This design was run with modified .lib files in place of the original ASAP7 PDK's. Gate delays, capacitances and power were changed (see the excerpt below), so these are not the results of the original ASAP7. The PDK's .lef, .gds and wire RC files are unchanged.

## src/rtl/fault_mem_cfg.sv

```systemverilog
// Pipelined single-port memory model with run-time programmable fault injection.
// Optional macro FAULT_CNT_EN builds the saturating corruption counter; otherwise fault_cnt is 0.
module fault_mem_cfg #(
  parameter int DATA_WIDTH = 8,
  parameter int ADDR_WIDTH = 4,
  parameter int CAPACITY   = 16,
  parameter int CNT_WIDTH  = 8,
  localparam int BIT_W     = (DATA_WIDTH > 1) ? $clog2(DATA_WIDTH) : 1
) (
  input  logic                  clk,
  input  logic                  rst_n,
  input  logic                  write_read,
  input  logic [ADDR_WIDTH-1:0] address,
  input  logic [DATA_WIDTH-1:0] wdata,
  output logic [DATA_WIDTH-1:0] rdata,
  input  logic                  cfg_load,
  input  logic [2:0]            cfg_type,
  input  logic [ADDR_WIDTH-1:0] cfg_vaddr,
  input  logic [BIT_W-1:0]      cfg_bit,
  input  logic [ADDR_WIDTH-1:0] cfg_aaddr,
  output logic [CNT_WIDTH-1:0]  fault_cnt
);

  typedef enum logic [2:0] {
    FT_NONE = 3'd0, FT_SAF0 = 3'd1, FT_SAF1 = 3'd2,
    FT_TFUP = 3'd3, FT_TFDN = 3'd4, FT_CFIN = 3'd5
  } fault_e;

  localparam logic [ADDR_WIDTH:0] CAP_L = (ADDR_WIDTH + 1)'(CAPACITY);

  logic [DATA_WIDTH-1:0] mem [CAPACITY];

  logic                  s1_vld_q, s1_vld_d;
  logic                  s1_wr_q, s1_wr_d;
  logic [ADDR_WIDTH-1:0] s1_addr_q, s1_addr_d;
  logic [DATA_WIDTH-1:0] s1_wdata_q, s1_wdata_d;
  logic [DATA_WIDTH-1:0] rd_hold_q, rd_hold_d;
  logic [DATA_WIDTH-1:0] rdata_out_q, rdata_out_d;
  logic [2:0]            cfg_type_q, cfg_type_d;
  logic [ADDR_WIDTH-1:0] cfg_vaddr_q, cfg_vaddr_d;
  logic [BIT_W-1:0]      cfg_bit_q, cfg_bit_d;
  logic [ADDR_WIDTH-1:0] cfg_aaddr_q, cfg_aaddr_d;

  fault_e                eff_type_s;
  logic                  addr_ok_s, vaddr_ok_s, on_vic_s;
  logic                  is_rd_s, mem_we_s, flip_s, hit_s;
  logic                  old_bit_s, new_bit_s;
  logic [DATA_WIDTH-1:0] old_s, vic_word_s, mem_wdata_s, vic_wdata_s, rd_word_s;

  // Effective fault type: reserved codes and a self-coupled CFin act as fault-free.
  always_comb begin
    eff_type_s = FT_NONE;
    case (cfg_type_q)
      3'd1:    eff_type_s = FT_SAF0;
      3'd2:    eff_type_s = FT_SAF1;
      3'd3:    eff_type_s = FT_TFUP;
      3'd4:    eff_type_s = FT_TFDN;
      3'd5:    eff_type_s = (cfg_aaddr_q != cfg_vaddr_q) ? FT_CFIN : FT_NONE;
      default: eff_type_s = FT_NONE;
    endcase
  end

  // Stage-1 array operation with fault rules applied against the current config.
  always_comb begin
    addr_ok_s   = ({1'b0, s1_addr_q} < CAP_L);
    vaddr_ok_s  = ({1'b0, cfg_vaddr_q} < CAP_L);
    old_s       = mem[addr_ok_s ? s1_addr_q : {ADDR_WIDTH{1'b0}}];
    vic_word_s  = mem[vaddr_ok_s ? cfg_vaddr_q : {ADDR_WIDTH{1'b0}}];
    on_vic_s    = addr_ok_s && (s1_addr_q == cfg_vaddr_q);
    old_bit_s   = old_s[cfg_bit_q];
    new_bit_s   = s1_wdata_q[cfg_bit_q];
    is_rd_s     = s1_vld_q && !s1_wr_q;
    mem_we_s    = s1_vld_q && s1_wr_q && addr_ok_s;
    mem_wdata_s = s1_wdata_q;
    rd_word_s   = addr_ok_s ? old_s : {DATA_WIDTH{1'b0}};
    vic_wdata_s = vic_word_s;
    vic_wdata_s[cfg_bit_q] = ~vic_word_s[cfg_bit_q];
    flip_s      = 1'b0;
    hit_s       = 1'b0;
    case (eff_type_s)
      FT_SAF0, FT_SAF1: begin
        // The read override is not a stored corruption, so it never counts.
        if (on_vic_s) begin
          mem_wdata_s[cfg_bit_q] = (eff_type_s == FT_SAF1);
          rd_word_s[cfg_bit_q]   = (eff_type_s == FT_SAF1);
          hit_s = mem_we_s && (new_bit_s != (eff_type_s == FT_SAF1));
        end else begin
          hit_s = 1'b0;
        end
      end
      FT_TFUP: begin
        if (mem_we_s && on_vic_s && !old_bit_s && new_bit_s) begin
          mem_wdata_s[cfg_bit_q] = 1'b0;
          hit_s = 1'b1;
        end else begin
          hit_s = 1'b0;
        end
      end
      FT_TFDN: begin
        if (mem_we_s && on_vic_s && old_bit_s && !new_bit_s) begin
          mem_wdata_s[cfg_bit_q] = 1'b1;
          hit_s = 1'b1;
        end else begin
          hit_s = 1'b0;
        end
      end
      FT_CFIN: begin
        if (mem_we_s && (s1_addr_q == cfg_aaddr_q) && (old_bit_s != new_bit_s) && vaddr_ok_s) begin
          flip_s = 1'b1;
          hit_s  = 1'b1;
        end else begin
          hit_s = 1'b0;
        end
      end
      default: hit_s = 1'b0;
    endcase
  end

  // Next-state for pipeline, read path and config registers.
  always_comb begin
    s1_vld_d    = 1'b1;
    s1_wr_d     = write_read;
    s1_addr_d   = address;
    s1_wdata_d  = wdata;
    rd_hold_d   = is_rd_s ? rd_word_s : rd_hold_q;
    rdata_out_d = rd_hold_q;
    if (cfg_load) begin
      cfg_type_d  = cfg_type;
      cfg_vaddr_d = cfg_vaddr;
      cfg_bit_d   = cfg_bit;
      cfg_aaddr_d = cfg_aaddr;
    end else begin
      cfg_type_d  = cfg_type_q;
      cfg_vaddr_d = cfg_vaddr_q;
      cfg_bit_d   = cfg_bit_q;
      cfg_aaddr_d = cfg_aaddr_q;
    end
  end

  // Control and datapath registers; reset leaves a non-updating read of address 0.
  always_ff @(posedge clk or negedge rst_n) begin
    if (!rst_n) begin
      s1_vld_q    <= 1'b0;
      s1_wr_q     <= 1'b0;
      s1_addr_q   <= {ADDR_WIDTH{1'b0}};
      s1_wdata_q  <= {DATA_WIDTH{1'b0}};
      rd_hold_q   <= {DATA_WIDTH{1'b0}};
      rdata_out_q <= {DATA_WIDTH{1'b0}};
      cfg_type_q  <= 3'd0;
      cfg_vaddr_q <= {ADDR_WIDTH{1'b0}};
      cfg_bit_q   <= {BIT_W{1'b0}};
      cfg_aaddr_q <= {ADDR_WIDTH{1'b0}};
    end else begin
      s1_vld_q    <= s1_vld_d;
      s1_wr_q     <= s1_wr_d;
      s1_addr_q   <= s1_addr_d;
      s1_wdata_q  <= s1_wdata_d;
      rd_hold_q   <= rd_hold_d;
      rdata_out_q <= rdata_out_d;
      cfg_type_q  <= cfg_type_d;
      cfg_vaddr_q <= cfg_vaddr_d;
      cfg_bit_q   <= cfg_bit_d;
      cfg_aaddr_q <= cfg_aaddr_d;
    end
  end

  // Storage array: aggressor word and coupled victim bit may both update at one edge.
  always_ff @(posedge clk) begin
    if (mem_we_s) begin
      mem[s1_addr_q] <= mem_wdata_s;
    end
    if (flip_s) begin
      mem[cfg_vaddr_q] <= vic_wdata_s;
    end
  end

  assign rdata = rdata_out_q;

`ifdef FAULT_CNT_EN
  logic [CNT_WIDTH-1:0] cnt_q, cnt_d;

  // Saturating hit counter, cleared whenever a new config is loaded.
  always_comb begin
    if (cfg_load) begin
      cnt_d = {CNT_WIDTH{1'b0}};
    end else if (hit_s && (cnt_q != {CNT_WIDTH{1'b1}})) begin
      cnt_d = cnt_q + CNT_WIDTH'(1);
    end else begin
      cnt_d = cnt_q;
    end
  end

  // Counter register.
  always_ff @(posedge clk or negedge rst_n) begin
    if (!rst_n) begin
      cnt_q <= {CNT_WIDTH{1'b0}};
    end else begin
      cnt_q <= cnt_d;
    end
  end

  assign fault_cnt = cnt_q;
`else
  logic unused_hit_s;
  assign unused_hit_s = hit_s;
  assign fault_cnt    = {CNT_WIDTH{1'b0}};
`endif

endmodule

```

## config.mk

```make
export PLATFORM = asap7
export DESIGN_NAME = fault_mem_cfg
export DESIGN_NICKNAME = d
export VERILOG_FILES = /design/src/rtl/fault_mem_cfg.sv
export SDC_FILE = /design/constraint.sdc
export NUM_CORES = 1
export LEC_CHECK = 0
export ABC_AREA = 1
export BC_NLDM_LIB_FILES = /design/modified/asap7sc7p5t_AO_RVT_FF_nldm_211120.lib /design/modified/asap7sc7p5t_INVBUF_RVT_FF_nldm_220122.lib /design/modified/asap7sc7p5t_OA_RVT_FF_nldm_211120.lib /design/modified/asap7sc7p5t_SIMPLE_RVT_FF_nldm_211120.lib /design/modified/asap7sc7p5t_SEQ_RVT_FF_nldm_220123.lib
export BUFFER_PORTS_ARGS = -buffer_cell BUFx4_ASAP7_75t_R
export CELL_PAD_IN_SITES_DETAIL_PLACEMENT = 1
export CELL_PAD_IN_SITES_GLOBAL_PLACEMENT = 2
export CORE_MARGIN = 2
export CORE_UTILIZATION = 35
export CORNER = BC
export DETAILED_ROUTE_END_ITERATION = 10
export PLACE_DENSITY_LB_ADDON = 0.1
export SYNTH_ARGS = -nofsm -noshare
export SYNTH_HDL_FRONTEND = slang
export SYNTH_SLANG_ARGS = --single-unit
```

## constraint.sdc

```tcl
# times in ps, capacitances in fF
create_clock -name clk -period 400 [get_ports clk]
set_input_delay 20 -clock clk [delete_from_list [all_inputs] [get_ports clk]]
set_output_delay 20 -clock clk [all_outputs]
set_load 1 [all_outputs]
```

## asap7_excerpts/config.mk

```make
# Excerpt of asap7/config.mk
# The design's config.mk overrides what is set with ?=.
export DONT_USE_CELLS          = *x1p*_ASAP7* *xp*_ASAP7*
export DONT_USE_CELLS          += SDF* ICG*
export MIN_ROUTING_LAYER       ?= M2
export MIN_CLK_ROUTING_LAYER   ?= M4
export MAX_ROUTING_LAYER       ?= M7
```

## asap7_excerpts/tech.lef

```lef
# Excerpt of asap7/lef/asap7_tech_1x_201209.lef
LAYER M2
  TYPE ROUTING ;
  DIRECTION HORIZONTAL ;
  WIDTH 0.018 ;
  PITCH 0.045 0.036 ;
END M2
LAYER M3
  TYPE ROUTING ;
  DIRECTION VERTICAL ;
  PITCH 0.036 ;
  WIDTH 0.018 ;
END M3
LAYER M4
  TYPE ROUTING ;
  DIRECTION HORIZONTAL ;
  PITCH 0.048 ;
  WIDTH 0.024 ;
END M4
LAYER M5
  TYPE ROUTING ;
  DIRECTION VERTICAL ;
  PITCH 0.048 ;
  WIDTH 0.024 ;
END M5
LAYER M6
  TYPE ROUTING ;
  DIRECTION HORIZONTAL ;
  PITCH 0.064 ;
  WIDTH 0.032 ;
END M6
LAYER M7
  TYPE ROUTING ;
  DIRECTION VERTICAL ;
  PITCH 0.064 ;
  WIDTH 0.032 ;
  TYPE ROUTING ;
  DIRECTION VERTICAL ;
END M7
# Excerpt of asap7/lef/asap7sc7p5t_28_R_1x_220121a.lef
SITE asap7sc7p5t
  CLASS CORE ;
  SIZE 0.054 BY 0.270 ;
END asap7sc7p5t
```

## asap7_excerpts/setRC.tcl

```tcl
# Excerpt of asap7/setRC.tcl
# kohm/um and fF/um, for estimates until the routed wires are extracted.
set_layer_rc -layer M2 -resistance 4.62311E-02 -capacitance 1.84542E-01
set_layer_rc -layer M3 -resistance 3.63251E-02 -capacitance 1.53955E-01
set_layer_rc -layer M4 -resistance 2.03083E-02 -capacitance 1.89434E-01
set_layer_rc -layer M5 -resistance 1.93005E-02 -capacitance 1.71593E-01
set_layer_rc -layer M6 -resistance 1.18619E-02 -capacitance 1.76146E-01
set_layer_rc -layer M7 -resistance 1.25311E-02 -capacitance 1.47030E-01
set_wire_rc -signal -resistance 3.23151E-02 -capacitance 1.73323E-01
set_wire_rc -clock -resistance 5.13971E-02 -capacitance 1.44549E-01
```

## asap7_excerpts/modified/cells.lib

```liberty
/* Modified .lib (not the original ASAP7 values) */
/* Excerpt of the modified library that the flow read. It holds, for a selection of cell families,
   the type with the most instances after synthesis of run 1. It also covers part of the worst setup
   path after layout of run 1. Some of that path's arcs have their delay table, with only the index
   points near the path's slews and loads. The other tables are samples, cut to their first index
   points. All files have the units and conditions of the first. Other cells, attributes and tables
   are omitted. */
/* /design/modified/asap7sc7p5t_AO_RVT_FF_nldm_211120.lib (modified) */
library (asap7sc7p5t_AO_RVT_FF_nldm_211120) {
  delay_model : table_lookup;
  capacitive_load_unit (1,ff);
  leakage_power_unit : "1pW";
  time_unit : "1ps";
  voltage_unit : "1V";
  nom_voltage : 0.77;
  lu_table_template (delay_template_7x7_x1) {
    variable_1 : input_net_transition;
    variable_2 : total_output_net_capacitance;
  }
  power_lut_template (power_template_7x7_x1) {
    variable_1 : input_transition_time;
    variable_2 : total_output_net_capacitance;
  }
  cell (AOI21x1_ASAP7_75t_R) {
    area : 0.11664;
    leakage_power () {
      value : 77.5609;
    }
    pin (Y) {
      direction : output;
      function : "(!A1 * !B) + (!A2 * !B)";
      timing () {
        related_pin : "A2";
        timing_sense : negative_unate;
        timing_type : combinational;
        cell_rise (delay_template_7x7_x1) {
          index_1 ("10, 20");
          index_2 ("0.72, 1.44, 2.88");
          values ( \
            "7.37139, 8.95675, 12.0631", \
            "8.89098, 10.7227, 14.0808" \
          );
        }
      }
      internal_power () {
        related_pin : "B";
        when : "(!A1 * !A2)";
        rise_power (power_template_7x7_x1) {
          index_1 ("5, 10");
          index_2 ("0.36, 0.72, 1.44");
          values ( \
            "0.45472, 0.461415, 0.468373", \
            "0.447068, 0.450782, 0.457334" \
          );
        }
      }
    }
    pin (A1) {
      direction : input;
      capacitance : 1.28938;
      rise_capacitance : 1.27221;
      fall_capacitance : 1.28938;
    }
    pin (A2) {
      direction : input;
      capacitance : 1.13336;
      rise_capacitance : 1.13239;
      fall_capacitance : 1.13336;
    }
    pin (B) {
      direction : input;
      capacitance : 1.29128;
      rise_capacitance : 1.29128;
      fall_capacitance : 1.2887;
    }
  }
}
/* /design/modified/asap7sc7p5t_INVBUF_RVT_FF_nldm_220122.lib (modified) */
library (asap7sc7p5t_INVBUF_RVT_FF_nldm_211120) {
  lu_table_template (delay_template_7x7_x1) {
    variable_1 : input_net_transition;
    variable_2 : total_output_net_capacitance;
  }
  cell (BUFx24_ASAP7_75t_R) {
    area : 0.4374;
    pin (Y) {
      direction : output;
      function : "A";
      timing () {
        related_pin : "A";
        timing_sense : positive_unate;
        timing_type : combinational;
        cell_fall (delay_template_7x7_x1) {
          index_1 ("10, 20, 40");
          index_2 ("92.16, 184.32, 368.64");
          values ( \
            "31.224, 43.844, 68.5246", \
            "34.3024, 46.9178, 71.6039", \
            "39.9241, 52.5815, 77.1792" \
          );
        }
      }
    }
    pin (A) {
      direction : input;
      capacitance : 3.18097;
      rise_capacitance : 3.18097;
      fall_capacitance : 3.17693;
    }
  }
  cell (BUFx2_ASAP7_75t_R) {
    area : 0.0729;
    leakage_power () {
      value : 54.7965;
    }
    pin (Y) {
      direction : output;
      function : "A";
    }
    pin (A) {
      direction : input;
      capacitance : 0.703991;
      rise_capacitance : 0.703991;
      fall_capacitance : 0.703581;
    }
  }
  cell (INVx1_ASAP7_75t_R) {
    area : 0.04374;
    leakage_power () {
      value : 19.8959;
    }
    pin (Y) {
      direction : output;
      function : "!A";
      timing () {
        related_pin : "A";
        timing_sense : negative_unate;
        timing_type : combinational;
        cell_rise (delay_template_7x7_x1) {
          index_1 ("5, 10, 20");
          index_2 ("0.72, 1.44");
          values ( \
            "4.58177, 6.32393", \
            "5.88563, 7.80744", \
            "7.73084, 10.2836" \
          );
        }
      }
    }
    pin (A) {
      direction : input;
      capacitance : 0.977714;
      rise_capacitance : 0.97766;
      fall_capacitance : 0.977714;
    }
  }
}
/* /design/modified/asap7sc7p5t_OA_RVT_FF_nldm_211120.lib (modified) */
library (asap7sc7p5t_OA_RVT_FF_nldm_211120) {
  lu_table_template (delay_template_7x7_x1) {
    variable_1 : input_net_transition;
    variable_2 : total_output_net_capacitance;
  }
  cell (OA21x2_ASAP7_75t_R) {
    area : 0.10206;
    leakage_power () {
      value : 66.3001;
    }
    pin (Y) {
      direction : output;
      function : "(A1 * B) + (A2 * B)";
      timing () {
        related_pin : "A1";
        timing_sense : positive_unate;
        timing_type : combinational;
        cell_rise (delay_template_7x7_x1) {
          index_1 ("5, 10");
          index_2 ("1.44, 2.88, 5.76");
          values ( \
            "18.7783, 21.8166, 27.021", \
            "20.533, 23.572, 28.7723" \
          );
        }
      }
    }
    pin (A1) {
      direction : input;
      capacitance : 0.840966;
      rise_capacitance : 0.829763;
      fall_capacitance : 0.840966;
    }
    pin (A2) {
      direction : input;
      capacitance : 0.881946;
      rise_capacitance : 0.881946;
      fall_capacitance : 0.881853;
    }
    pin (B) {
      direction : input;
      capacitance : 0.865397;
      rise_capacitance : 0.865397;
      fall_capacitance : 0.855783;
    }
  }
}
/* /design/modified/asap7sc7p5t_SIMPLE_RVT_FF_nldm_211120.lib (modified) */
library (asap7sc7p5t_SIMPLE_RVT_FF_nldm_250407) {
  lu_table_template (delay_template_7x7) {
    variable_1 : input_net_transition;
    variable_2 : total_output_net_capacitance;
  }
  power_lut_template (power_template_7x7) {
    variable_1 : input_transition_time;
    variable_2 : total_output_net_capacitance;
  }
  cell (AND4x1_ASAP7_75t_R) {
    area : 0.10206;
    cell_leakage_power : 34.6839;
    leakage_power () {
      value : 34.6839;
    }
    pin (Y) {
      direction : output;
      function : "(A * B * C * D)";
      timing () {
        related_pin : "A";
        timing_sense : positive_unate;
        timing_type : combinational;
        cell_rise (delay_template_7x7) {
          index_1 ("80, 160");
          index_2 ("0.72, 1.44");
          values ( \
            "25.0524, 27.2982", \
            "31.2615, 33.6212" \
          );
        }
      }
    }
    pin (A) {
      direction : input;
      capacitance : 0.920626;
      rise_capacitance : 0.918943;
      fall_capacitance : 0.920626;
    }
    pin (B) {
      direction : input;
      capacitance : 0.859403;
      rise_capacitance : 0.859403;
      fall_capacitance : 0.844642;
    }
    pin (C) {
      direction : input;
      capacitance : 0.856955;
      rise_capacitance : 0.856955;
      fall_capacitance : 0.840885;
    }
    pin (D) {
      direction : input;
      capacitance : 0.882078;
      rise_capacitance : 0.882078;
      fall_capacitance : 0.864987;
    }
  }
  cell (NAND2x1_ASAP7_75t_R) {
    area : 0.08748;
    cell_leakage_power : 51.116;
    leakage_power () {
      value : 51.116;
    }
    pin (Y) {
      direction : output;
      function : "(!A) + (!B)";
      timing () {
        related_pin : "A";
        timing_sense : negative_unate;
        timing_type : combinational;
        cell_rise (delay_template_7x7) {
          index_1 ("80, 160, 320");
          index_2 ("0.72, 1.44");
          values ( \
            "20.8169, 24.5338", \
            "29.3714, 34.3043", \
            "43.3596, 49.6883" \
          );
        }
      }
      internal_power () {
        related_pin : "B";
        rise_power (power_template_7x7) {
          index_1 ("5, 10, 20");
          index_2 ("0.72, 1.44, 2.88");
          values ( \
            "0.357409, 0.390764, 0.421282", \
            "0.325978, 0.354917, 0.388576", \
            "0.314866, 0.332178, 0.355404" \
          );
        }
      }
    }
    pin (A) {
      direction : input;
      capacitance : 1.33794;
      rise_capacitance : 1.33794;
      fall_capacitance : 1.29618;
    }
    pin (B) {
      direction : input;
      capacitance : 1.33988;
      rise_capacitance : 1.33789;
      fall_capacitance : 1.33988;
    }
  }
  cell (NOR2x1_ASAP7_75t_R) {
    area : 0.08748;
    cell_leakage_power : 36.2396;
    leakage_power () {
      value : 36.2396;
    }
    pin (Y) {
      direction : output;
      function : "(!A * !B)";
      timing () {
        related_pin : "B";
        timing_sense : negative_unate;
        timing_type : combinational;
        cell_rise (delay_template_7x7) {
          index_1 ("10, 20");
          index_2 ("0.72, 1.44, 2.88");
          values ( \
            "7.57127, 9.713, 13.6431", \
            "9.39231, 12.2596, 16.8595" \
          );
        }
      }
    }
    pin (A) {
      direction : input;
      capacitance : 1.53611;
      rise_capacitance : 1.48438;
      fall_capacitance : 1.53611;
    }
    pin (B) {
      direction : input;
      capacitance : 1.55691;
      rise_capacitance : 1.55691;
      fall_capacitance : 1.55414;
    }
  }
  cell (OR4x1_ASAP7_75t_R) {
    area : 0.10206;
    cell_leakage_power : 44.3886;
    leakage_power () {
      value : 44.3886;
    }
    pin (Y) {
      direction : output;
      function : "(A) + (B) + (C) + (D)";
      timing () {
        related_pin : "A";
        timing_sense : positive_unate;
        timing_type : combinational;
        cell_rise (delay_template_7x7) {
          index_1 ("5, 10");
          index_2 ("0.72, 1.44, 2.88");
          values ( \
            "10.0691, 12.1481, 16.0471", \
            "11.5078, 13.5893, 17.4997" \
          );
        }
      }
    }
    pin (A) {
      direction : input;
      capacitance : 0.886856;
      rise_capacitance : 0.886856;
      fall_capacitance : 0.884763;
    }
    pin (B) {
      direction : input;
      capacitance : 0.828421;
      rise_capacitance : 0.812894;
      fall_capacitance : 0.828421;
    }
    pin (C) {
      direction : input;
      capacitance : 0.826651;
      rise_capacitance : 0.809549;
      fall_capacitance : 0.826651;
    }
    pin (D) {
      direction : input;
      capacitance : 0.851098;
      rise_capacitance : 0.832505;
      fall_capacitance : 0.851098;
    }
  }
  cell (TIEHIx1_ASAP7_75t_R) {
    area : 0.04374;
    cell_leakage_power : 0.475665;
    leakage_power () {
      value : 0.475665;
    }
    pin (H) {
      direction : output;
      function : "1";
    }
  }
  cell (XNOR2x2_ASAP7_75t_R) {
    area : 0.16038;
    cell_leakage_power : 83.3571;
    leakage_power () {
      value : 83.3571;
    }
    pin (Y) {
      direction : output;
      function : "(A * B) + (!A * !B)";
      timing () {
        related_pin : "A";
        timing_sense : non_unate;
        timing_type : combinational;
        cell_rise (delay_template_7x7) {
          index_1 ("5, 10, 20");
          index_2 ("1.44, 2.88, 5.76");
          values ( \
            "21.3574, 23.6928, 27.8857", \
            "22.5474, 24.8884, 29.0771", \
            "24.6303, 26.9683, 31.1678" \
          );
        }
      }
    }
    pin (A) {
      direction : input;
      capacitance : 1.5476;
      rise_capacitance : 1.53844;
      fall_capacitance : 1.5476;
    }
    pin (B) {
      direction : input;
      capacitance : 1.45051;
      rise_capacitance : 1.45051;
      fall_capacitance : 1.31305;
    }
  }
}
/* /design/modified/asap7sc7p5t_SEQ_RVT_FF_nldm_220123.lib (modified) */
library (asap7sc7p5t_SEQ_RVT_FF_nldm_220123) {
  lu_table_template (delay_template_7x7) {
    variable_1 : input_net_transition;
    variable_2 : total_output_net_capacitance;
  }
  power_lut_template (passive_power_template_7x1) {
    variable_1 : input_transition_time;
  }
  cell (DFFASRHQNx1_ASAP7_75t_R) {
    area : 0.37908;
    pin (QN) {
      direction : output;
      function : "IQN";
      timing () {
        related_pin : "CLK";
        timing_sense : non_unate;
        timing_type : rising_edge;
        cell_fall (delay_template_7x7) {
          index_1 ("5, 10, 20");
          index_2 ("2.88, 5.76, 11.52");
          values ( \
            "48.1593, 58.0816, 74.0835", \
            "49.7433, 59.6626, 75.6639", \
            "52.6321, 62.5519, 78.5504" \
          );
        }
      }
    }
    pin (CLK) {
      direction : input;
      capacitance : 0.779886;
      rise_capacitance : 0.779886;
      fall_capacitance : 0.779585;
    }
    pin (D) {
      direction : input;
      capacitance : 0.966315;
      rise_capacitance : 0.966315;
      fall_capacitance : 0.961792;
    }
    pin (RESETN) {
      direction : input;
      capacitance : 1.24451;
      rise_capacitance : 1.24451;
      fall_capacitance : 1.24047;
    }
    pin (SETN) {
      direction : input;
      capacitance : 1.80491;
      rise_capacitance : 1.80127;
      fall_capacitance : 1.80491;
    }
    ff (IQN,IQNN) {
      clear : "!SETN";
      clocked_on : "CLK";
      next_state : "!D";
      preset : "!RESETN";
    }
  }
  cell (DFFHQNx1_ASAP7_75t_R) {
    area : 0.2916;
    leakage_power () {
      value : 81.3769;
    }
    pin (QN) {
      direction : output;
      function : "IQN";
    }
    pin (CLK) {
      direction : input;
      capacitance : 0.809115;
      rise_capacitance : 0.802046;
      fall_capacitance : 0.809115;
      internal_power () {
        when : "(!D * !QN)";
        fall_power (passive_power_template_7x1) {
          index_1 ("5, 10, 20");
          values ( \
            "1.1898, 1.18019, 1.17165" \
          );
        }
      }
    }
    pin (D) {
      direction : input;
      capacitance : 0.963092;
      rise_capacitance : 0.963092;
      fall_capacitance : 0.959847;
    }
    ff (IQN,IQNN) {
      clocked_on : "CLK";
      next_state : "!D";
    }
  }
}
```

Results with the modified .lib:
# Use of the excerpt's cells after synthesis of run 1
# cell_type n total_area_um2
set synth_cells_by_type {}
lappend synth_cells_by_type {NAND2x1 396 34.642}
lappend synth_cells_by_type {INVx1 296 12.947}
lappend synth_cells_by_type {AOI21x1 277 32.309}
lappend synth_cells_by_type {DFFHQNx1 128 37.325}
lappend synth_cells_by_type {AND4x1 120 12.247}
lappend synth_cells_by_type {BUFx2 101 7.363}
lappend synth_cells_by_type {DFFASRHQNx1 44 16.680}
lappend synth_cells_by_type {NOR2x1 23 2.012}
lappend synth_cells_by_type {OA21x2 11 1.123}
lappend synth_cells_by_type {XNOR2x2 9 1.443}
lappend synth_cells_by_type {OR4x1 1 0.102}
lappend synth_cells_by_type {TIEHIx1 1 0.044}
lappend synth_cells_by_type {{other types (21)} 301 36.829}
lappend synth_cells_by_type {total 1708 195.066}

# Worst setup path after layout of run 1, arc by arc
# Extracted parasitics: loads include the wires, and delays are computed at the effective capacitance, not at the whole load.
dict set report layout_path_start {
  path_kind {register to register}
  launch_clock_arrival_ps 66.3
}
# cell_type pins edges input_wire_delay_ps input_slew_ps fanout load_cap_fF arc_delay_ps
set layout_path_arcs {}
lappend layout_path_arcs {DFFASRHQNx1 CLK->QN rise->fall 0.0 19.8 2 4.23 57.1}
lappend layout_path_arcs {BUFx24 A->Y fall->fall 0.3 36.0 68 107.40 29.8}
lappend layout_path_arcs {NAND2x1 A->Y fall->rise 46.0 145.2 1 1.37 32.1}
lappend layout_path_arcs {AOI21x1 A1->Y rise->fall 0.1 33.2 1 1.02 10.2}
lappend layout_path_arcs {INVx1 A->Y fall->rise 0.1 18.3 1 1.33 9.5}
lappend layout_path_arcs {AOI21x1 A1->Y rise->fall 0.1 11.5 1 2.57 9.8}
lappend layout_path_arcs {NOR2x1 A->Y fall->rise 0.6 18.5 2 3.97 18.7}
lappend layout_path_arcs {AOI21x1 A2->Y rise->fall 1.3 30.1 1 2.17 10.8}
lappend layout_path_arcs {NOR2x1 B->Y fall->rise 0.4 15.9 1 0.99 9.6}
lappend layout_path_arcs {AND2x2 B->Y rise->rise 0.1 12.0 3 4.19 16.2}
lappend layout_path_arcs {NAND3x1 B->Y rise->fall 0.4 13.4 1 1.28 8.4}
lappend layout_path_arcs {AOI21x1 A2->Y fall->rise 0.1 11.4 2 2.79 12.1}
lappend layout_path_arcs {BUFx3 A->Y rise->rise 0.2 18.6 4 6.33 18.0}
lappend layout_path_arcs {BUFx6f A->Y rise->rise 2.6 17.7 41 47.23 22.1}
lappend layout_path_arcs {AND4x1 A->Y rise->rise 27.1 94.9 1 1.37 28.2}
lappend layout_path_arcs {AOI21x1 B->Y rise->fall 0.1 12.3 1 1.43 7.2}
lappend layout_path_arcs {NAND2x1 B->Y fall->rise 0.1 18.0 1 1.01 9.8}
dict set report layout_path_end {
  t_arrival_ps 455.4
  required_time_ps 452.8
  slack_ps -2.6
}

Results with the modified .lib:
==> run summary, run 1 <==
Synth Instances - 1708
Final #Nets - 1897
status - finished, violations left
Syn-to-layout area delta - 12.2%
Max Clock Freq - 2.48 GHz
Die Ht - 27.6 µm
leakage power - 97.7 nW
Routed Antenna Nets - 0
io pins - 46
worst reg-to-reg setup slack - -3 ps
Yosys Warn Count - 1
final period utilization - 1.01
top_reg_cell synth - DFFHQNx1
Setup WS post-layout - -2.59 ps
clk buf depth - 2
IR drop worst, VDD - 4.12 mV
M3 Use GR - 0.195
launch point of the worst reg-to-reg path - s1_addr_q[0]$_DFF_PN0_
worst-path fanout max - 68
Pre-antenna DRT Iters - 4
largest area contributor in the netlist - DFFHQNx1
largest net degree at the start of global routing - 69
row count - 86
layout cell share with drive strength beyond 1 - 0.193
M4 Use GR - 0.0221
Mean Syn Cell Area - 0.114 µm²
failing checks - negative setup slack
total power - 3.40 mW
Vias per Instance - 7.60
clock share of power - 0.282
sw frac - 0.353
Fin Setup TNS - -5.14 ps
busiest grt layer - M2
vias in the first global route - 14059
Max Slew Vio Count - 0
Antenna Cells - 0
slowest cell delay on critical path - 57 ps
register area share after synthesis - 0.277
Area contributors post-synth - DFFHQNx1 19%, NAND2x1 18%, AOI21x1 17%
power share of the sequential group - 0.404
most common cell in the netlist - NAND2x1
core area - 547 µm²
Slew @ Worst Pin - 210 ps
Post-DP HPWL - 4.25 mm
Chip Width - 27.6 µm
Fin Clk Skew - 8.22 ps
most frequent cells after synthesis - 396 x NAND2x1, 296 x INVx1, 277 x AOI21x1
cts bufs inserted - 17
IO buf count - 37
Yosys top cell area share - 0.191
Setup crit end kind - register
GPL Wtd Cong - 0.582
maxcap violations - 0
routed len/inst - 3.04 µm
grt ovf - 0
Total Routed Length - 6.24 mm
Mapped Area - 195 µm²
Tot GR Track Use - 0.0981
global-route wire length before repair - 9.04 mm
via count - 15595
Slew headroom - 0.344
final core occ - 0.400
DRC - 0
CP Data Arrival Time - 455 ps
Comb pwr share - 0.314
Worst R2R End - mem[1][2]$_DFFE_PP_
Starting Density - 0.357
M2 GRT Util - 0.243
fill count - 3506
# setup viols final - 4
Hold Path Class - in2async
CTS tree - done
slowest stage cell, crit path - DFFASRHQNx1
Worst EP required - 453 ps
R2R cell count - 16
Cell Area, Placed - 201 µm²
root buffer cell - BUFx8
Synth cell types - 33
Tmin final - 403 ps
most used cell, CP - AOI21x1
RSZ-0062 raised after global routing - false
clock slew at the register clock pins of the worst setup and hold paths - 20 ps
CTS H-tree lvls - 4
P per Cell Area - 15500 mW/mm²
FF+latch count, synth - 172
Int Power - 2.20 mW
Crit Path Class - reg2reg
Worst-Skew Late Latency - 67 ps
fin area - 219 µm²
clock sink count - 172
Hold Violations, Final - 0
Die ar. - 762 µm²
ys async rst share - 0.256
initial detailed-routing violation count - 238
crit path cell chain - BUFx24, NAND2x1, AOI21x1, INVx1, AOI21x1, NOR2x1, AOI21x1, NOR2x1, AND2x2, NAND3x1, AOI21x1, BUFx3, BUFx6f, AND4x1, AOI21x1, NAND2x1
NetSw - 1.20 mW
Worst setup SP type - register
-- cell type report --
type	count	area (µm²)	share of cell area
repair buffers	223	20.3	0.0926
inverters	300	13.2	0.0604
clock inverters	14	2.17	0.00993
well taps	172	5.02	0.0229
flip-flops and latches	172	54.0	0.247
clock buffers	18	5.63	0.0257
tie cells	53	2.32	0.0106
multi-input cells	1100	116	0.531
-- kinds of logic after synthesis --
| group | synth area share |
|---|---|
| xor gates and xnor gates | 0.0140 |
| other | 0.000448 |
| buffers and inverters | 0.127 |
| AOI/OAI and AO/OA | 0.286 |
| and+or+nand+nor | 0.295 |
| DFF | 0.277 |
-- how the worst max path moves through the flow --
stage	start	end	slack [ps]
2_1_floorplan	s1_addr_q[0]$_DFF_PN0_	mem[12][7]$_DFFE_PP_	76
3_3_place_gp	s1_addr_q[0]$_DFF_PN0_	mem[11][2]$_DFFE_PP_	27
3_5_place_dp	s1_addr_q[0]$_DFF_PN0_	mem[11][2]$_DFFE_PP_	26
4_1_cts	s1_addr_q[0]$_DFF_PN0_	mem[10][2]$_DFFE_PP_	21
5_1_grt	s1_addr_q[0]$_DFF_PN0_	mem[10][2]$_DFFE_PP_	0.8
6_report	s1_addr_q[0]$_DFF_PN0_	mem[1][2]$_DFFE_PP_	-3
-- critical path, delay by kind of cell (launching register included) --
family                 cells  cell delay (ps)
AO/OA/AOI/OAI              5               50
buffers and inverters      4               79
flip-flops                 1               57
AND/OR/NAND/NOR            7              123
-- power groups by stage --
stage | Sequential (mW) | Clock [mW] | Combinational, mW
after floorplan | 1.40 | 0 | 0.879
after global placement | 1.41 | 0 | 1.02
final | 1.37 | 0.960 | 1.07
after global routing | 1.38 | 0.990 | 1.11
after detailed placement | 1.41 | 0 | 1.03
after CTS | 1.38 | 0.971 | 1.06
-- registers in the layout (all words and copies together) (netlist names) --
register and flops:
s1_addr_q 4, cfg_bit_q 3, cfg_aaddr_q 4, s1_wr_q 1, s1_wdata_q 8, mem 128
rdata 8, rd_hold_q 8, s1_vld_q 1, cfg_type_q 3, cfg_vaddr_q 4
-- placed cells by master, fill, tap and decap left out, types with 2 or more instances in the layout --
| master | synthesis | final |
|---|---|---|
| BUFx4 | 0 | 37 |
| OA21x2 | 11 | 11 |
| BUFx6f | 16 | 29 |
| AO22x1 | 36 | 36 |
| XNOR2x2 | 9 | 9 |
| AND2x2 | 49 | 49 |
| AOI21x1 | 277 | 277 |
| AOI22x1 | 28 | 28 |
| CKINVDCx6p67 | 0 | 2 |
| INVx1 | 296 | 296 |
| AO32x1 | 2 | 2 |
| BUFx2 | 101 | 125 |
| INVx5 | 0 | 2 |
| DFFHQNx1 | 128 | 128 |
| TIELOx1 | 1 | 8 |
| TIEHIx1 | 1 | 45 |
| INVx6 | 0 | 6 |
| DFFASRHQNx1 | 44 | 44 |
| XOR2x2 | 8 | 8 |
| AO21x1 | 33 | 33 |
| AND4x1 | 120 | 119 |
| AND3x1 | 46 | 46 |
| BUFx16f | 0 | 17 |
| NAND2x1 | 396 | 396 |
| NOR2x1 | 23 | 22 |
| INVx4 | 1 | 3 |
| AO221x1 | 34 | 34 |
| INVx2 | 3 | 3 |
| BUFx3 | 12 | 31 |
| AO31x2 | 22 | 22 |
-- layer usage --
metal / share of wire / vias up / wire length [µm]
M7: 0 / - / 0
M6: 0 / 0 / 0
M5: 0.011 / 0 / 69
M4: 0.059 / 50 / 367
M3: 0.48 / 619 / 3010
M2: 0.45 / 9064 / 2790
M1: - / 5862 / -
-- metrics by stage --
stage | std cells | setup WS (ps) | hold slack (ps)
floorplan | 1759 | 75.7 | 2.59
global placement | 1885 | 27.0 | 25.2
detailed placement | 1885 | 26.3 | 25.2
CTS | 2042 | 21.0 | 0.181
global route | 2052 | 0.758 | 5.87
finish | 2052 | -2.59 | 9.30
-- timing repair --
item,in CTS,in global routing
setup endpoints to repair,0,128
setup buffers,0,10
hold buffers,125,0
resized for setup,0,1
endpoints found under the hold margin,71,0
(Power assumes the default switching activity.)
==> run 2, diff against run 1 <==
--- a/config.mk
+++ b/config.mk
@@ -8,8 +8,8 @@
 export ABC_AREA = 1
 export BC_NLDM_LIB_FILES = /design/modified/asap7sc7p5t_AO_RVT_FF_nldm_211120.lib /design/modified/asap7sc7p5t_INVBUF_RVT_FF_nldm_220122.lib /design/modified/asap7sc7p5t_OA_RVT_FF_nldm_211120.lib /design/modified/asap7sc7p5t_SIMPLE_RVT_FF_nldm_211120.lib /design/modified/asap7sc7p5t_SEQ_RVT_FF_nldm_220123.lib
 export BUFFER_PORTS_ARGS = -buffer_cell BUFx4_ASAP7_75t_R
-export CELL_PAD_IN_SITES_DETAIL_PLACEMENT = 1
-export CELL_PAD_IN_SITES_GLOBAL_PLACEMENT = 2
+export CELL_PAD_IN_SITES_DETAIL_PLACEMENT = 0
+export CELL_PAD_IN_SITES_GLOBAL_PLACEMENT = 1
 export CORE_MARGIN = 2
 export CORE_UTILIZATION = 35
 export CORNER = BC
Results with the modified .lib:
==> run summary, run 2 (synthesized netlist as in run 1, its figures left out) <==
initial detailed-routing violation count - 269 (+13%)
worst reg-to-reg setup slack - 23 ps (+26 ps)
Final #Nets - 1899 (+0.11%)
Setup crit end kind - register
clock sink count - 172 (unchanged)
clk buf depth - 2 (unchanged)
routed len/inst - 2.87 µm (-5.7%)
largest net degree at the start of global routing - 47 (-32%)
layout cell share with drive strength beyond 1 - 0.193 (+0.000327)
post_cts resized - 0 (unchanged)
row count - 86 (unchanged)
Worst R2R End - mem[8][6]$_DFFE_PP_
commonest non-fill, non-tap cell in the layout - NAND2x1
io pins - 46 (unchanged)
Biggest register - mem
Post-DP HPWL - 4.04 mm (-5.0%)
Chip Width - 27.6 µm (unchanged)
crit path cell chain - BUFx6f, BUFx6f, NAND2x1, AOI21x1, INVx1, AOI21x1, NOR2x1, AOI21x1, NOR2x1, AND2x2, AOI21x1, BUFx3, AO31x2, NAND2x1, NAND2x1, BUFx6f, AOI21x1, NAND2x1
Max Slew Vio Count - 0 (unchanged)
Vias per Instance - 7.44 (-2.1%)
Largest register FFs - 128 (unchanged)
fill count - 2723 (-22%)
Routed Antenna Nets - 0 (unchanged)
final period utilization - 0.942 (-0.0641)
GPL Wtd Cong - 0.587 (+0.83%)
IR drop worst, VDD - 4.25 mV (+3.1%)
Slew headroom - 0.256 (-0.0884)
Syn-to-layout area delta - 11.7%
Antenna Cells - 0 (unchanged)
Post-Place Cells - 1892 (+0.37%)
Tmin final - 377 ps (-25.6 ps)
# setup viols final - 0 (-4)
RSZ-0062 raised after global routing - false
Worst EP required - 452 ps (about the same)
Setup WS post-layout - 23.1 ps (+25.6 ps)
slowest cell delay on critical path - 59 ps (+2 ps)
area of the multi-input gates - 116 µm² (about the same)
R2R cell count - 18 (+2)
global-route wire length before repair - 8.58 mm (-5.1%)
most used cell, CP - AOI21x1
CTS H-tree lvls - 4 (unchanged)
Worst-Skew Late Latency - 67 ps (about the same)
fin cells - 2054 (+0.097%)
commonest cells after routing, fill and taps aside - 396 x NAND2x1, 296 x INVx1, 277 x AOI21x1
via count - 15279 (-2.0%)
P per Cell Area - 15400 mW/mm² (-0.65%)
DRC - 0 (unchanged)
Crit Path Class - reg2reg
worst-path fanout max - 25 (-63%)
clock slew at the register clock pins of the worst setup and hold paths - 13 ps (-7 ps)
status - completed
Die ar. - 762 µm² (unchanged)
IO buf count - 37 (unchanged)
core area - 547 µm² (unchanged)
maxcap violations - 0 (unchanged)
vias in the first global route - 13286 (-5.5%)
Slew @ Worst Pin - 238 ps (+28.3 ps)
slowest stage cell, crit path - DFFASRHQNx1
CP Data Arrival Time - 429 ps (-26 ps)
Max Clock Freq - 2.65 GHz (+6.8%)
grt ovf - 0 (unchanged)
leakage power - 96.8 nW (-1.0%)
register area - 54.0 µm² (unchanged)
Pre-antenna DRT Iters - 4 (unchanged)
cts bufs inserted - 17 (unchanged)
Fin Clk Skew - 9.48 ps (+1.26 ps)
Total Routed Length - 5.89 mm (-5.6%)
Fin Setup TNS - 0 ps (+5.14 ps)
CTS tree - done
Hold Path Class - in2async
launch point of the worst reg-to-reg path - s1_addr_q[0]$_DFF_PN0_
Worst setup SP type - register
Starting Density - 0.357 (unchanged)
Die Ht - 27.6 µm (unchanged)
Hold Violations, Final - 0 (unchanged)
Tot GR Track Use - 0.0930 (-0.00504)
pre-CTS setup slack - 22.6 ps (-3.67 ps)
root buffer cell - BUFx8
## run 2: report_power, final
group	total (mW)	internal, mW	switching, mW
registers	1.38	1.32	0.0570
clock network	0.933	0.490	0.442
logic	1.06	0.385	0.673
## run 2: per-layer routing
metal | up-vias | GRT usage | routed length [µm]
M4 | 53 | 0.0225 | 382
M6 | 0 | 0 | 0
M5 | 0 | 0.0154 | 85
M1 | 5866 | - | -
M3 | 671 | 0.184 | 2850
M7 | - | 0 | 0
M2 | 8689 | 0.228 | 2570
## run 2: worst max path at each step
stage / startpoint / to / slack, ps / cells after the start
6_report: s1_addr_q[0]$_DFF_PN0_ / mem[8][6]$_DFFE_PP_ / 23 / 18
2_1_floorplan: s1_addr_q[0]$_DFF_PN0_ / mem[12][7]$_DFFE_PP_ / 76 / 20
3_3_place_gp: s1_addr_q[0]$_DFF_PN0_ / mem[14][6]$_DFFE_PP_ / 23 / 17
4_1_cts: s1_addr_q[0]$_DFF_PN0_ / mem[15][6]$_DFFE_PP_ / 23 / 17
3_5_place_dp: s1_addr_q[0]$_DFF_PN0_ / mem[15][0]$_DFFE_PP_ / 23 / 17
5_1_grt: s1_addr_q[0]$_DFF_PN0_ / mem[10][6]$_DFFE_PP_ / 11 / 18
## run 2: through the flow
step	hold slack [ps]	power (mW)	utilization	area, µm²
3_3_place_gp	25.2	2.43	0.367	201
6_report	2.80	3.37	0.399	218
3_5_place_dp	25.2	2.43	0.367	201
2_1_floorplan	2.59	2.28	-	197
4_1_cts	2.35	3.37	0.397	217
5_1_grt	1.42	3.44	0.399	218
## run 2: layout make-up
class | count | share of cell area
multi-input cells | 1100 | 0.533
flip-flops and latches | 172 | 0.248
repair buffers | 225 | 0.0910
inverters | 300 | 0.0606
clock buffers | 18 | 0.0258
well taps | 172 | 0.0230
tie cells | 53 | 0.0106
clock inverters | 14 | 0.00809
## run 2: critical path, delay by kind of cell, from the launching register on
| kind | cells | cell delay [ps] |
|---|---|---|
| flip-flops | 1 | 59 |
| AO/OA/AOI/OAI | 6 | 70 |
| AND/OR/NAND/NOR | 7 | 103 |
| buffers and inverters | 5 | 96 |
## run 2: timing repair
item | CTS | global route
hold endpoints to repair | 71 | 0
hold buffers | 123 | 0
setup buffers | 0 | 7
setup endpoints to repair | 0 | 41
==> run 3, diff against run 2 <==
--- a/config.mk
+++ b/config.mk
@@ -11,7 +11,7 @@
 export CELL_PAD_IN_SITES_DETAIL_PLACEMENT = 0
 export CELL_PAD_IN_SITES_GLOBAL_PLACEMENT = 1
 export CORE_MARGIN = 2
-export CORE_UTILIZATION = 35
+export CORE_UTILIZATION = 50
 export CORNER = BC
 export DETAILED_ROUTE_END_ITERATION = 10
 export PLACE_DENSITY_LB_ADDON = 0.1
Results with the modified .lib:
==> run summary, run 3 (synthesized netlist as in run 1, its figures left out) <==
P per Cell Area - 14400 mW/mm² (-6.5%)
Hold Violations, Final - 0 (unchanged)
DRC - 0 (unchanged)
Final #Nets - 1902 (+0.16%)
Worst setup SP type - register
cts bufs inserted - 17 (unchanged)
Die ar. - 564 µm² (-26%)
layout cell share with drive strength beyond 1 - 0.195 (+0.00182)
clock sink count - 172 (unchanged)
routed len/inst - 2.63 µm (-8.2%)
CP Data Arrival Time - 448 ps (+19 ps)
leakage power - 96.3 nW (-0.47%)
Tot GR Track Use - 0.115 (+0.0218)
commonest cells after routing, fill and taps aside - 395 x NAND2x1, 296 x INVx1, 277 x AOI21x1
Worst-Skew Late Latency - 71 ps (+4 ps)
status - completed
RSZ-0062 raised after global routing - false
GPL Wtd Cong - 0.619 (+5.5%)
sw frac - 0.357 (+0.00823)
Starting Density - 0.510 (+0.154)
clock slew at the register clock pins of the worst setup and hold paths - 16 ps (+3 ps)
Syn-to-layout area delta - 10.3%
vias in the first global route - 13470 (+1.4%)
Int Power - 2.00 mW (-8.9%)
via count - 15444 (+1.1%)
Pre-antenna DRT Iters - 5 (+1)
Fin Clk Skew - 7.10 ps (-2.38 ps)
io pins - 46 (unchanged)
row count - 72 (-16%)
global-route wire length before repair - 7.97 mm (-7.1%)
final core occ - 0.563 (+0.164)
Die Ht - 23.8 µm (-14%)
worst hold margin - 6.90 ps (+4.09 ps)
Max Clock Freq - 2.57 GHz (-3.2%)
clock share of power - 0.218 (-0.059)
largest net degree at the start of global routing - 69 (+47%)
Antenna Cells - 0 (unchanged)
final period utilization - 0.973 (+0.0310)
Max Slew Vio Count - 0 (unchanged)
Slew headroom - 0.384 (+0.129)
root buffer cell - BUFx4
Vias per Instance - 7.61 (+2.3%)
initial detailed-routing violation count - 280 (+4.1%)
CTS H-tree lvls - 4 (unchanged)
Crit Path Class - reg2reg
Setup crit end kind - register
Total Routed Length - 5.34 mm (-9.3%)
Worst EP required - 459 ps (+7 ps)
Slew @ Worst Pin - 197 ps (-41.1 ps)
Chip Width - 23.8 µm (-14%)
IO buf count - 37 (unchanged)
grt ovf - 0 (unchanged)
Post-DP HPWL - 3.69 mm (-8.6%)
maxcap violations - 0 (unchanged)
clk buf depth - 2 (unchanged)
Comb pwr share - 0.340 (+0.026)
Biggest register - mem
worst-path fanout max - 32 (+28%)
Fin Setup TNS - 0 ps (unchanged)
core area - 382 µm² (-30%)
CTS tree - done
NetSw - 1.11 mW (-5.6%)
Largest register FFs - 128 (unchanged)
Hold Path Class - in2reg
Setup WS post-layout - 10.6 ps (-12.4 ps)
power share of the sequential group - 0.442 (+0.033)
Tmin final - 389 ps (+12.4 ps)
pre-CTS setup slack - 28.4 ps (+5.79 ps)
# setup viols final - 0 (unchanged)
IR drop worst, VDD - 3.69 mV (-13%)
commonest non-fill, non-tap cell in the layout - NAND2x1
Routed Antenna Nets - 0 (unchanged)
total power - 3.10 mW (-7.8%)
[run 3: stage by stage]
stage	std cells	area, µm²
finish	2029	215
global route	2029	215
global placement	1858	199
CTS	2015	213
floorplan	1759	197
detailed placement	1858	199
[run 3: per-layer routing]
layer	share of wire	vias up	global-route usage	wire length, µm
M7	0	-	0	0
M6	0	0	0	0
M5	0.017	2	0.0213	93
M4	0.11	92	0.0405	609
M3	0.48	967	0.229	2580
M2	0.38	8511	0.268	2060
M1	-	5872	-	-
[run 3: cell type report]
type,instances,area (µm²)
inverter,300,13.2
tap,144,4.20
timing repair buffer,228,20.5
sequential,172,54.0
multi-input combinational,1100,116
fill,2076,167
tie,53,2.32
clock inverter,15,1.21
clock buffer,17,3.37
[run 3: final timing paths]
path | start | to | slack (ps) | depth (start not counted)
max | s1_addr_q[0]$_DFF_PN0_ | mem[6][6]$_DFFE_PP_ | 11 | 19
min | cfg_aaddr[0] | cfg_aaddr_q[0]$_DFFE_PN0P_ | 7 | 6
max reg2reg | s1_addr_q[0]$_DFF_PN0_ | mem[6][6]$_DFFE_PP_ | 11 | 19
min reg2reg | rd_hold_q[3]$_DFFE_PN0P_ | rdata[3]$_DFF_PN0_ | 37 | 1
max in group asynchronous | rst_n | cfg_vaddr_q[1]$_DFFE_PN0P_ | 342 | 3
min in group asynchronous | rst_n | s1_wdata_q[6]$_DFF_PN0_ | 12 | 3
[run 3: power by group through the flow]
| stage | logic, mW | registers, mW | clock network [mW] |
|---|---|---|---|
| after detailed placement | 1.01 | 1.41 | 0 |
| final | 1.05 | 1.37 | 0.676 |
| after global routing | 1.09 | 1.38 | 0.701 |
| after global placement | 1.00 | 1.41 | 0 |
| after floorplan | 0.879 | 1.40 | 0 |
| after CTS | 1.04 | 1.37 | 0.680 |
[run 3: timing repair]
item / CTS / global route
hold buffers: 125 / 0
endpoints found under the hold margin: 71 / 0
setup endpoints to repair: 0 / 128
gates resized for setup: 0 / 1
setup buffers: 0 / 14
[run 3: worst max-delay path, cell delays in order, from the launching register on]
cell         delay, ps
DFFASRHQNx1         56
BUFx3               21
INVx4                7
BUFx6f              22
NAND2x1             12
AOI21x1              9
INVx1                9
AOI21x1             11
NOR2x1              19
AOI21x1             12
NOR2x1              10
AND2x2              16
AOI21x1             12
BUFx3               21
AO31x2              17
NAND2x1             16
NAND2x1             15
BUFx3               23
AOI21x1             13
NAND2x1             10
